===== config.mk =====
export PLATFORM = asap7
export DESIGN_NAME = spi_master_ctrl
export DESIGN_NICKNAME = d
export VERILOG_FILES = /design/src/rtl/spi_master_ctrl.sv
export SDC_FILE = /design/constraint.sdc
export NUM_CORES = 1
export LEC_CHECK = 0
export ABC_AREA = 1
export BUFFER_PORTS_ARGS = -buffer_cell BUFx3_ASAP7_75t_R
export CORE_AREA = 1 1 12.3 12.5
export CORNER = WC
export DETAILED_ROUTE_END_ITERATION = 8
export DIE_AREA = 0 0 13.3 13.5
export SLEW_MARGIN = 0
export SYNTH_ARGS = -nofsm -noshare
export SYNTH_HDL_FRONTEND = slang
export SYNTH_SLANG_ARGS = --single-unit

===== constraint.sdc =====
# times in ps, capacitances in fF
create_clock -name clk -period 475 [get_ports clk]
set_input_delay 0 -clock clk [delete_from_list [all_inputs] [get_ports clk]]
set_output_delay 0 -clock clk [all_outputs]
set_load 2 [all_outputs]

===== src/rtl/spi_master_ctrl.sv =====
`timescale 1ns/1ps
// spi_master_ctrl
// Mode-0 SPI master (CPOL=0, CPHA=0, MSB first, active-low ss).
// One DATA_W-bit word is shifted out on mosi while the same number of
// bits is captured from miso. The received word is returned together
// with a single-cycle done pulse.
//
// Phase sequence for one transfer:
//   IDLE -> LEAD -> HIGH -> LOW -> HIGH -> ... -> HIGH -> TRAIL -> IDLE
// Every non-IDLE phase lasts CLK_DIV clk cycles. A down-counter is reloaded
// with CLK_DIV-1 on entry to each phase, and the phase ends when it reads zero.
//
// Every output comes straight from a flop. The combinational process only
// computes next-state values, so no input reaches an output in the same cycle.
module spi_master_ctrl #(
    parameter int DATA_W  = 8,
    parameter int CLK_DIV = 2
) (
    input  logic              clk,
    input  logic              rst_n,
    input  logic              start,
    input  logic [DATA_W-1:0] tx_data,
    input  logic              keep_ss,
    output logic              busy,
    output logic              done,
    output logic [DATA_W-1:0] rx_data,
    output logic              sck,
    output logic              ss,
    output logic              mosi,
    input  logic              miso
);

    // Bit counter only needs to reach DATA_W-1.
    localparam int               CNT_W      = (DATA_W > 1) ? $clog2(DATA_W) : 1;
    localparam logic [7:0]       DIV_RELOAD = 8'(CLK_DIV - 1);
    localparam logic [CNT_W-1:0] LAST_BIT   = CNT_W'(DATA_W - 1);

    typedef enum logic [2:0] {
        IDLE,
        LEAD,
        HIGH,
        LOW,
        TRAIL
    } state_t;

    // Registered state
    state_t            r_state;
    logic [7:0]        r_div;
    logic [CNT_W-1:0]  r_bit;
    logic [DATA_W-1:0] r_tx_sr;
    logic [DATA_W-1:0] r_rx_sr;
    logic              r_keep;
    logic              r_sck;
    logic              r_ss;
    logic              r_mosi;
    logic              r_busy;
    logic              r_done;
    logic [DATA_W-1:0] r_rx_data;

    // Next-state values
    state_t            w_state_next;
    logic [7:0]        w_div_next;
    logic [CNT_W-1:0]  w_bit_next;
    logic [DATA_W-1:0] w_tx_sr_next;
    logic [DATA_W-1:0] w_rx_sr_next;
    logic              w_keep_next;
    logic              w_sck_next;
    logic              w_ss_next;
    logic              w_mosi_next;
    logic              w_busy_next;
    logic              w_done_next;
    logic [DATA_W-1:0] w_rx_data_next;

    // Helper wires
    logic              w_phase_end;
    logic [DATA_W-1:0] w_tx_shift;

    assign w_phase_end = (r_div == 8'd0);
    assign w_tx_shift  = r_tx_sr << 1;

    assign sck     = r_sck;
    assign ss      = r_ss;
    assign mosi    = r_mosi;
    assign busy    = r_busy;
    assign done    = r_done;
    assign rx_data = r_rx_data;

    // Next-state and next-output logic. Every value holds by default,
    // and done is a pulse that clears itself.
    always_comb begin
        w_state_next   = r_state;
        w_div_next     = r_div;
        w_bit_next     = r_bit;
        w_tx_sr_next   = r_tx_sr;
        w_rx_sr_next   = r_rx_sr;
        w_keep_next    = r_keep;
        w_sck_next     = r_sck;
        w_ss_next      = r_ss;
        w_mosi_next    = r_mosi;
        w_busy_next    = r_busy;
        w_done_next    = 1'b0;
        w_rx_data_next = r_rx_data;

        case (r_state)
            IDLE: begin
                // ss may already be low here if the previous transfer used
                // keep_ss. LEAD still runs in full, so mosi gets a whole
                // half-period of setup before the first rising sck.
                if (start) begin
                    w_tx_sr_next = tx_data;
                    w_keep_next  = keep_ss;
                    w_ss_next    = 1'b0;
                    w_mosi_next  = tx_data[DATA_W-1];
                    w_busy_next  = 1'b1;
                    w_bit_next   = '0;
                    w_div_next   = DIV_RELOAD;
                    w_state_next = LEAD;
                end
            end

            LEAD, LOW: begin
                if (w_phase_end) begin
                    // Rising sck. miso is sampled here with its pre-edge
                    // value, which is the bit the slave presented before
                    // it advances on this same edge.
                    w_sck_next   = 1'b1;
                    w_rx_sr_next = DATA_W'({r_rx_sr, miso});
                    w_div_next   = DIV_RELOAD;
                    w_state_next = HIGH;
                end else begin
                    w_div_next = r_div - 8'd1;
                end
            end

            HIGH: begin
                if (w_phase_end) begin
                    w_sck_next = 1'b0;
                    w_div_next = DIV_RELOAD;
                    if (r_bit == LAST_BIT) begin
                        // mosi keeps the last bit through the trailing phase.
                        w_state_next = TRAIL;
                    end else begin
                        // Falling sck: present the next MSB-first bit.
                        w_tx_sr_next = w_tx_shift;
                        w_mosi_next  = w_tx_shift[DATA_W-1];
                        w_bit_next   = r_bit + CNT_W'(1);
                        w_state_next = LOW;
                    end
                end else begin
                    w_div_next = r_div - 8'd1;
                end
            end

            TRAIL: begin
                if (w_phase_end) begin
                    w_done_next    = 1'b1;
                    w_rx_data_next = r_rx_sr;
                    w_busy_next    = 1'b0;
                    w_ss_next      = ~r_keep;
                    w_mosi_next    = 1'b0;
                    w_state_next   = IDLE;
                end else begin
                    w_div_next = r_div - 8'd1;
                end
            end

            default: begin
                w_state_next = IDLE;
            end
        endcase
    end

    // State and output registers. Reset aborts any transfer immediately
    // and does not produce a done pulse.
    always_ff @(posedge clk or negedge rst_n) begin
        if (!rst_n) begin
            r_state   <= IDLE;
            r_div     <= 8'd0;
            r_bit     <= '0;
            r_tx_sr   <= '0;
            r_rx_sr   <= '0;
            r_keep    <= 1'b0;
            r_sck     <= 1'b0;
            r_ss      <= 1'b1;
            r_mosi    <= 1'b0;
            r_busy    <= 1'b0;
            r_done    <= 1'b0;
            r_rx_data <= '0;
        end else begin
            r_state   <= w_state_next;
            r_div     <= w_div_next;
            r_bit     <= w_bit_next;
            r_tx_sr   <= w_tx_sr_next;
            r_rx_sr   <= w_rx_sr_next;
            r_keep    <= w_keep_next;
            r_sck     <= w_sck_next;
            r_ss      <= w_ss_next;
            r_mosi    <= w_mosi_next;
            r_busy    <= w_busy_next;
            r_done    <= w_done_next;
            r_rx_data <= w_rx_data_next;
        end
    end

endmodule


# Word-level counts from Yosys, hierarchy flattened
# Index checks and enable logic that the tools add are counted.
# word_totals
inputBits,13
reg_bits,43
# classes
addsub,2
n_reduce_logical,18
eq_ne,11
n_bitwise,1
muxes,32
# ops
op,count
2-to-1 mux 3 bit,8
2-to-1 mux 8 bit,3
one-hot mux 8 bit (3 select lines),1
2-to-1 mux 7 bit,3
one-hot mux 7 bit (2 select lines),1
"inequality test 2 bit, second input constant",6
one-hot mux 3 bit (4 select lines),1
2-to-1 mux 1 bit,10
AND reduction 3 bit,3
logical NOT 8 bit,1
AND reduction 4 bit,2
"subtractor 8 x 1 -> 8 bit, second input constant",1
"== test 3 x 2 -> 1 bit, second input constant",2
"== test 3 bit, second input constant",2
one-hot mux 1 bit (2 select lines),3
one-hot mux 3 bit (2 select lines),1
AND reduction 2 bit,3
nonzero test 2 bit,3
nonzero test 3 bit,2
AND reduction 5 bit,1
"adder 3 x 1 -> 3 bit, second input constant",1
"== test 3 x 1 -> 1 bit, second input constant",1
logical NOT 3 bit,1
one-hot mux 1 bit (3 select lines),1
3 further kinds,3

# Depth between registers and ports, before layout
# Gate-level depths: netlist (run 1).
# depth
ltp_word,4
depth_mapped,9

# Worst setup path before layout (run 1)
# No wires, ideal clock.
# synth_path
kind,register to register
startpoint,register r_div[0]
endpoint,register r_rx_data[5] (netlist: rx_data[5])
synth_period_minus_slack_ps,432.6
t_arrival_ps,393.5
path_buffers,1
setup_slack_ps,42.4
path_stages_with_launch,9
setup_time_ps,39.1
path_cell_list,DFFASRHQNx1 NAND2x2 NOR2x2 NAND2x2 NOR2x2 INVx8 BUFx12f NAND2x2 OAI21x1
# synth_between
elab_chain_cells,2
# synth_rtl
element,line_no,source
"start, declared",48,logic [7:0] r_div;
"start signal, assigned",191,r_div <= w_div_next;
logical NOT 8 bit,78,assign w_phase_end = (r_div == 8'd0);
AND reduction 2 bit (no line),-,
"end signal, assigned",201,r_rx_data <= w_rx_data_next;
"end, declared",58,logic [DATA_W-1:0] r_rx_data;
# Every way passes these cells.
# A chain may end at the register's enable or synchronous reset.

# Worst setup path after layout (run 1)
# layout_path
startpoint,register r_state[2]
endpoint,register r_tx_sr[6]
# layout_between
elab_chain_cells,3
word_cells_on_any_way,8
classes_between,eq/ne: 4; mux: 1; reduce/logical: 3
# layout_rtl
element,line_no,source
"start, declared",47,state_t r_state;
"start signal, assigned",190,r_state <= w_state_next;
== test 3 x 2 -> 1 bit or logical NOT 3 bit (tied branches),104,case (r_state)
inequality test 2 bit (no line) or nonzero test 2 bit (tied branches),-,
AND reduction 4 bit (no line),-,
"end signal, assigned",193,r_tx_sr <= w_tx_sr_next;
"end, declared",50,logic [DATA_W-1:0] r_tx_sr;
# Parallel ways exist; a longest one is shown, timed or not.

==> metrics.md, run 1 <==
| Metric | Value |
|---|---|
| Post-Layout Inst Area | 46.4 sq um |
| Die area | about 180 sq um |
| Clock latency on the worst-skew pair | 84 ps |
| Max-cap violations | 0 |
| Synth area leader | DFFASRHQNx1 |
| Setup WS post-layout | ~25 ps |
| Synth-to-layout area growth | 24.5% |
| DPL Wire Length | between 400 and 500 um |
| Critical Path AT | around 510 ps |
| RSZ-0062 raised after global routing | no |
| TritonCTS sink count | 43 |
| Clock power frac | between 10 and 15% |
| Net Sw Frac | 44.5% |
| Crit Path Category | reg -> reg |
| First-pass GRT wire length | 1070 um |
| CTS tree | built |
| Ant diodes | 0 |
| Overall Power | between 0.3 and 0.4 mW |
| Worst EP required | roughly 530 ps |
| Power Dens Cells | between 7000 and 8000 mW/mm^2 |
| Worst Skew | approximately 5.4 ps |
| Routed wl M4 | 34 um |
| DRT iter0 DRCs | 29 |
| Least-Margin Pin Slew | 201 ps |
| Syn. warnings | 1 |
| Yosys reg bits | 43 |
| Post-Layout Cell Count | about 450 |
| Status | completed |
| Top post-synthesis cells by area | DFFASRHQNx1 44%, OAI21x1 14%, NAND2x1 10% |
| Post-route ant nets | 0 |
| First-pass DRT Iterations | 4 |
| Post-synth top flop | DFFASRHQNx1 |
| Gr busiest metal | M2 |
| Nets | roughly 370 |
| Placed insts | 407 |
| Max Clock Freq | around 2200 MHz |
| Final hold vios | 0 |
| Final setup viols | 0 |
| # rows | 42 |
| Max VDD drop | about 0.0028 V |
| M4 Resource Use GR | ~1.3% |
| Routed vias | around 2400 |
| Avg Inst Size Synth | 0.144 sq um |
| M2 WL | about 260 um |
| Die X | approximately 13 um |
| CP max FO | 19 |
| Root Buffer | BUFx4 |
| Vias in the first global route | around 2400 |
| Num CTS Buffers | 5 |
| Io pins | 26 |
| Setup TNS | 0 ps |
| Share of the synthesized area in the top cell type | between 40 and 50% |
| Clock buffer depth | 2 |
| Clock-pin slew on the worst setup and hold paths | approximately 42 ps |
| DR WL/cell | around 1.4 um |
| I/O Buffers | 25 |
| Comb pwr share | 50.3% |
| Critical path launch point type | flip-flop |
| Relative slew slack | ~37% |
| Overall Global Routing Usage | 4.57% |
| Switch Pwr | 0.157 mW |
| Largest net degree at the start of global routing | 43 |
| Synthesized area | 37.3 sq um |
| M3 GRT Util | 9.17% |
| Count of different cell masters after synthesis | 28 |
| Cells after synthesis | ~260 |
| Sequential Power Share | between 30 and 40% |
| Asr flop ratio synth | 100% |
| Die Ht | roughly 14 um |
| Final Cycle Share | between 90 and 100% |
| List of most frequent post-synthesis cells | 46 x OAI21x1, 44 x NAND2x1, 43 x DFFASRHQNx1 |
| Routed WL | 625 um |
| Vias per cell | 5.41 |
| GP Congestion | 0.507 |
| Worst slack at placement | approximately 30 ps |
| Count of final max-slew check failures | 0 |
| Placeable Area | about 130 sq um |
| Pint | around 0.2 mW |
| Final min period | between 400 and 500 ps |
| Layout cell share with drive strength beyond 1 | between 20 and 30% |
| Static leakage | approximately 450 nW |
| Register area share after synthesis | a little over two fifths |
| Area after DPL | about 43 sq um |
| CP endpoint kind | flip-flop |
| WL M3 | around 310 um |
| Top-count cell post-synth | OAI21x1 |
| DR DRC count | 0 |
| CTS HTree Levels | 2 |
| Total grt overflow | 0 |
| Starting Density | between 20% and 30% |
| Hold WC Path Type | in -> async |
| Grt M2 use | about a tenth |
[per-layer routing]
| layer | vias up | share of wire [%] |
|---|---|---|
| M7 | - | 0 |
| M6 | 0 | 0 |
| M5 | 0 | 2.2 |
| M4 | 19 | 5.4 |
| M3 | 79 | 50 |
| M2 | 1337 | 42 |
| M1 | 979 | - |
[flip-flops by register name (all words and copies together) (netlist names)]
name,cells
r_div,8
r_rx_sr,8
rx_data,8
r_tx_sr,7
r_bit,3
r_state,3
busy,1
done,1
mosi,1
r_keep,1
sck,1
ss,1
[layout by cell type (no fill, tap or decap), drive strengths merged]
cell / Yosys / routed
XOR2: 5 / 5
NAND3: 11 / 11
TIEHI: 1 / 43
OA22: 1 / 1
AND3: 1 / 1
NOR2: 14 / 14
BUF: 11 / 69
AOI21: 4 / 4
AO22: 1 / 1
OA21: 2 / 2
NAND2: 52 / 52
DFFASRHQN: 43 / 43
XNOR2: 1 / 1
INV: 38 / 41
OAI22: 1 / 1
OR3: 1 / 1
AND2: 4 / 4
OAI21: 46 / 46
AO21: 21 / 21
OR2: 1 / 1
[area by class of cell]
| type | count | area (sq um) |
|---|---|---|
| fill | 629 | 80.9 |
| tie | 43 | 1.88 |
| clock inverter | 3 | 0.292 |
| tap | 84 | 2.45 |
| clock buffer | 5 | 0.510 |
| timing repair buffer | 64 | 5.18 |
| inverter | 38 | 1.82 |
| sequential | 43 | 16.3 |
| multi-input combinational | 166 | 18.0 |
[critical path: stages, from the launching register on]
cell and delay [ps]:
DFFASRHQNx1 142, NAND2x1 49, NOR2x1 53, NAND2x2 39, NAND2x1 21, BUFx5 56, AO21x1 42, NAND2x1 17
[repair_timing]
| item | in CTS | in global routing |
|---|---|---|
| endpoints found under the hold margin | 56 | 0 |
| hold buffers | 31 | 0 |
| setup buffers | 0 | 0 |
| setup endpoints to repair | 0 | 0 |
[worst paths after layout]
check                      cells after the start          to  slack, ps        from
min reg2reg                                    1  rx_data[7]         82  r_rx_sr[7]
max                                            7  r_tx_sr[6]         25  r_state[2]
min in group clk                               6          ss          9       start
min                                            6          ss          6       rst_n
max reg2reg                                    7  r_tx_sr[6]         25  r_state[2]
max in group asynchronous                      6    r_bit[2]        402       rst_n
[per-stage QoR]
step	hold slack (ps)	util (%)
finish	5.91	36.4
global route	5.28	36.4
CTS	4.04	36.4
detailed placement	32.8	34.0
global placement	32.7	34.0
floorplan	-42.8	-
[power groups by stage]
stage,logic [mW],clock network [mW],registers (mW)
floorplan,0.154,0,0.125
global placement,0.171,0,0.128
detailed placement,0.174,0,0.128
CTS,0.179,0.0505,0.126
global route,0.188,0.0534,0.128
finish,0.177,0.0490,0.126
[cell families after synthesis]
| family | count (synthesis) | synth area share (%) |
|---|---|---|
| compound gates | 76 | 22.2 |
| xor+xnor | 6 | 2.58 |
| buf+inv | 49 | 7.94 |
| flops | 43 | 43.7 |
| other cells | 1 | 0.117 |
| simple gates | 84 | 23.4 |
Power figures use the tool's default switching activity.
==> run 2, diff against run 1 <==
BUFFER_PORTS_ARGS = -buffer_cell BUFx4_ASAP7_75t_R   (was -buffer_cell BUFx3_ASAP7_75t_R)
clock period = 540 ps   (was 475 ps; I/O delays follow)
==> metrics.md, run 2 (synthesis results as in run 1) <==
| Metric | Value |
|---|---|
| Num CTS Buffers | 5 (unchanged) |
| Final setup viols | 0 (unchanged) |
| # rows | 42 (unchanged) |
| Hold WC Path Type | in -> reg |
| Clock-pin slew on the worst setup and hold paths | 42 ps (about the same) |
| Bufs and invs on worst path | 1 (unchanged) |
| Max VDD drop | 0.00220 V (-21%) |
| GP Congestion | 0.514 (+1.4%) |
| Starting Density | 29.3% (unchanged) |
| Die area | 180 sq um (unchanged) |
| DR DRC count | 0 (unchanged) |
| Status | completed |
| Most frequent cells in the layout | 46 x OAI21x1, 44 x NAND2x1, 43 x DFFASRHQNx1, 43 x TIEHIx1, 34 x INVx1 |
| Critical Path AT | 531 ps (+24 ps) |
| Die X | 13.3 um (unchanged) |
| Area after DPL | 43.3 sq um (about the same) |
| Routed WL | 595 um (-4.8%) |
| Cell mode on critical path | NAND2x1 |
| CTS Hold Bufs | 20 (-35%) |
| Largest net degree at the start of global routing | 44 (+2.3%) |
| Worst EP required | 597 ps (+65 ps) |
| Critical path launch point type | flip-flop |
| Post-route ant nets | 0 (unchanged) |
| Worst Skew | 6.11 ps (+0.717 ps) |
| First-pass DRT Iterations | 3 (-1) |
| Crit Path Category | reg -> reg |
| Commonest non-fill, non-tap cell in the layout | OAI21x1 |
| Largest stage delay, worst path | 151 ps (+9 ps) |
| CTS tree | built |
| Static leakage | 443 nW (-1.4%) |
| Final hold vios | 0 (unchanged) |
| I/O Buffers | 25 (unchanged) |
| Layout cell share with drive strength beyond 1 | 24.5% (-3.1 points) |
| Slowest library cell on the worst path | DFFASRHQNx1 |
| Relative slew slack | 25.3% (-12 points) |
| Post-Layout Inst Area | 45.7 sq um (-1.7%) |
| Setup TNS | 0 ps (unchanged) |
| Total grt overflow | 0 (unchanged) |
| Overall Power | 0.304 mW (-13%) |
| First-pass GRT wire length | 1060 um (-1.3%) |
| Final Cycle Share | 87.8% (-6.9 points) |
| Cell family with most CP delay | simple AND/OR/NAND/NOR gates |
| Vias per cell | 5.47 (+1.0%) |
| Overall Global Routing Usage | 4.45% (-0.11 points) |
| Clock latency on the worst-skew pair | 83 ps (about the same) |
| DR WL/cell | 1.38 um (-1.5%) |
| Util after Layout | 35.8% (-0.61 points) |
| Crit-path cells | NAND2x1, NOR2x1, NAND2x2, NAND2x1, BUFx3, AO21x1, NAND2x1 |
| Root Buffer | BUFx4 |
| Final min period | 474 ps (+24.1 ps) |
| Postcts setup bufs | 0 (unchanged) |
| Least-Margin Pin Slew | 239 ps (+38.3 ps) |
| Ant diodes | 0 (unchanged) |
| Clock buffer depth | 2 (unchanged) |
| Routed vias | 2357 (-2.4%) |
| CP max FO | 19 (unchanged) |
| Die Ht | 13.5 um (unchanged) |
| RSZ-0062 raised after global routing | no |
| Vias in the first global route | 2328 (-3.1%) |
| Nets | 359 (-4.0%) |
| Max Clock Freq | 2110 MHz (-5.1%) |
| Placeable Area | 127 sq um (unchanged) |
| TritonCTS sink count | 43 (unchanged) |
| DRT iter0 DRCs | 87 (+200%) |
| Io pins | 26 (unchanged) |
| Power Dens Cells | 6670 mW/mm^2 (-12%) |
| Count of final max-slew check failures | 0 (unchanged) |
| DPL Wire Length | 437 um (-1.5%) |
| CP endpoint kind | flip-flop |
| Max-cap violations | 0 (unchanged) |
| Synth-to-layout area growth | 22.4% |
| CTS HTree Levels | 2 (unchanged) |
## run 2: tightest hold or removal path, stage by stage
cell and delay, ps:
BUFx2 23, BUFx4 39, AND3x1 25, AO21x1 26
## run 2: path summary, 6_finish.rpt
path / startpoint / end / slack, ps / depth (start not counted)
worst max-delay path: r_state[2] / r_tx_sr[4] / 66 / 7
worst min-delay path: start / r_keep / 2 / 4
worst max register to register: r_state[2] / r_tx_sr[4] / 66 / 7
worst min register to register: r_rx_sr[7] / rx_data[7] / 83 / 1
max in group asynchronous: rst_n / ss / 452 / 5
min in group asynchronous: rst_n / r_div[1] / 14 / 5
## run 2: final cells by class
| cell class | count | area, sq um |
|---|---|---|
| Tie cell | 43 | 1.88 |
| Clock buffer | 5 | 0.510 |
| Tap cell | 84 | 2.45 |
| Sequential cell | 43 | 16.3 |
| Clock inverter | 3 | 0.292 |
| Inverter | 38 | 1.82 |
| Multi-Input combinational cell | 166 | 18.0 |
| Timing Repair Buffer | 49 | 4.40 |
| Fill cell | 622 | 81.7 |
## run 2: per-layer routing
metal / vias up / share of wire (%) / GRT usage (%) / wire, um
M1: 949 / - / - / -
M2: 1333 / 44 / 11.0 / 262
M3: 62 / 49 / 8.62 / 293
M4: 13 / 5.0 / 1.26 / 30
M5: 0 / 1.5 / 0.906 / 9
M6: 0 / 0 / 0 / 0
M7: - / 0 / 0 / 0
## run 2: report_power, final
group,internal [mW],leakage [nW],switching (mW)
Combinational,0.0621,340,0.0876
Sequential,0.0901,90.0,0.0214
Clock,0.0158,13.2,0.0269
Total,0.168,443,0.136
## run 2: per-stage QoR
stage | instances | hold slack [ps] | setup WS (ps)
after floorplan | 301 | -42.8 | 107
after global placement | 403 | 43.0 | 78.2
after detailed placement | 403 | 42.6 | 72.6
after CTS | 431 | 0.774 | 67.4
after global routing | 431 | 0.537 | 47.2
final | 431 | 2.48 | 66.0
==> run 3, diff against run 2 <==
CORE_AREA = 2 2 13.3 13.5   (was 1 1 12.3 12.5)
DIE_AREA = 0 0 15.3 15.5   (was 0 0 13.3 13.5)
==> metrics.md, run 3 (synthesis results as in run 1) <==
| Metric | Value |
|---|---|
| Status | completed |
| Crit Path Category | reg -> reg |
| Cell mode on critical path | NAND2x1 |
| WL M3 | 300 um (+2.4%) |
| Worst Skew | 5.06 ps (-1.05 ps) |
| Most frequent cells in the layout | 46 x OAI21x1, 44 x NAND2x1, 43 x DFFASRHQNx1, 43 x TIEHIx1, 34 x INVx1 |
| CTS tree | built |
| Routed WL | 619 um (+4.0%) |
| Power Dens Cells | 6720 mW/mm^2 (+0.82%) |
| Max-cap violations | 0 (unchanged) |
| Cell family with most CP delay | simple AND/OR/NAND/NOR gates |
| Final min period | 466 ps (-7.79 ps) |
| Clock buffer depth | 2 (unchanged) |
| First-pass GRT wire length | 1060 um (-0.38%) |
| Vias per cell | 5.52 (+0.93%) |
| Final setup viols | 0 (unchanged) |
| Bufs and invs on worst path | 1 (unchanged) |
| Starting Density | 29.3% (unchanged) |
| Critical Path AT | 521 ps (-9 ps) |
| Count of final max-slew check failures | 0 (unchanged) |
| DR DRC count | 0 (unchanged) |
| CP endpoint kind | flip-flop |
| # rows | 42 (unchanged) |
| WHS | 5.09 ps (+2.60 ps) |
| Final hold vios | 0 (unchanged) |
| Vias in the first global route | 2240 (-3.8%) |
| Routed vias | 2379 (+0.93%) |
| CP max FO | 19 (unchanged) |
| Hold WC Path Type | in -> reg |
| Slowest library cell on the worst path | DFFASRHQNx1 |
| Post-route ant nets | 0 (unchanged) |
| M2 WL | 262 um (unchanged) |
| Die area | 237 sq um (+32%) |
| CTS HTree Levels | 2 (unchanged) |
| DPL Wire Length | 460 um (+5.2%) |
| Num CTS Buffers | 5 (unchanged) |
| Die Ht | 15.5 um (+15%) |
| Relative slew slack | 26.1% (+0.81 points) |
| GP Congestion | 0.516 (+0.41%) |
| Root Buffer | BUFx4 |
| Die X | 15.3 um (+15%) |
| Static leakage | 444 nW (+0.37%) |
| TritonCTS sink count | 43 (unchanged) |
| Routed wl M4 | 43 um (+43%) |
| Total grt overflow | 0 (unchanged) |
| Nets | 359 (unchanged) |
| Max VDD drop | 0.00255 V (+16%) |
| Ant diodes | 0 (unchanged) |
| Io pins | 26 (unchanged) |
| Largest net degree at the start of global routing | 44 (unchanged) |
| RSZ-0062 raised after global routing | no |
| Layout cell share with drive strength beyond 1 | 24.5% (unchanged) |
| Least-Margin Pin Slew | 236 ps (-2.60 ps) |
| Commonest non-fill, non-tap cell in the layout | OAI21x1 |
| Clock latency on the worst-skew pair | 81 ps (-2 ps) |
| DRT iter0 DRCs | 46 (-47%) |
| Critical path launch point type | flip-flop |
| Final Cycle Share | 86.3% (-1.4 points) |
| Largest stage delay, worst path | 148 ps (-2 ps) |
| Clock-pin slew on the worst setup and hold paths | 38 ps (-4 ps) |
| Worst EP required | 595 ps (-2 ps) |
| Crit-path cells | NAND2x1, NOR2x1, NAND2x2, NAND2x1, BUFx3, AO21x1, NAND2x1 |
| First-pass DRT Iterations | 2 (-1) |
| Overall Global Routing Usage | 3.33% (-1.1 points) |
| Setup TNS | 0 ps (unchanged) |
| Max Clock Freq | 2140 MHz (+1.7%) |
| Placeable Area | 127 sq um (unchanged) |
| I/O Buffers | 25 (unchanged) |
| DR WL/cell | 1.44 um (+4.0%) |
| Synth-to-layout area growth | 22.6% |
==> run 3: cell types whose count changed in the layout (fill, tap and decap cells not counted), sizes merged <==
cell	change
BUF	+2
INV	-2
==> run 3: path summary, 6_finish.rpt <==
| check | cells past startpoint | slack (ps) | endpoint | start |
|---|---|---|---|---|
| worst max-delay path | 7 | 74 | r_tx_sr[5] | r_state[2] |
| min in group asynchronous | 5 | 15 | r_div[4] | rst_n |
| worst max register to register | 7 | 74 | r_tx_sr[5] | r_state[2] |
| max in group asynchronous | 5 | 450 | ss | rst_n |
| worst min register to register | 1 | 82 | rx_data[7] | r_rx_sr[7] |
| worst min-delay path | 5 | 5 | r_rx_sr[0] | miso |
==> run 3: layer usage <==
layer	track usage (%)	up-vias	part of all wire (%)
M4	1.19	21	6.9
M5	0.777	0	2.1
M3	6.37	72	48
M1	-	949	-
M6	0	0	0
M2	7.90	1337	42
M7	0	-	0
==> run 3: what timing repair did <==
action | in CTS | in global routing
hold endpoints to repair | 55 | 2
hold buffers | 18 | 2
endpoints found under the setup margin | 0 | 0
setup buffers | 0 | 0
==> run 3: cell type report <==
class                           instances  area, sq um
Fill cell                             610         81.6
Multi-Input combinational cell        166         18.0
Sequential cell                        43         16.3
Timing Repair Buffer                   49         4.40
Tap cell                               84         2.45
Tie cell                               43         1.88
Inverter                               38         1.82
Clock buffer                            7        0.787
Clock inverter                          1       0.0875
==> run 3: power by group <==
group          switching, mW  internal (mW)
sequential            0.0215         0.0902
combinational         0.0874         0.0621
clock                 0.0244         0.0213
==> run 3: per-stage QoR <==
stage                     total power [mW]  instances  instance area (sq um)  utilization (%)  worst slack (ps)
after floorplan                      0.245        301                   39.1                -               107
after global placement               0.261        403                   43.3             34.0              78.9
after detailed placement             0.263        403                   43.3             34.0              76.0
after CTS                            0.311        429                   45.6             35.8              73.5
after global routing                 0.323        431                   45.7             35.9              49.6
final                                0.307        431                   45.7             35.9              73.7
==> run 3: tightest hold or removal path, delay by kind of cell <==
| kind | cells | cell delay (ps) |
|---|---|---|
| compound gates | 1 | 13 |
| buf+inv | 4 | 101 |
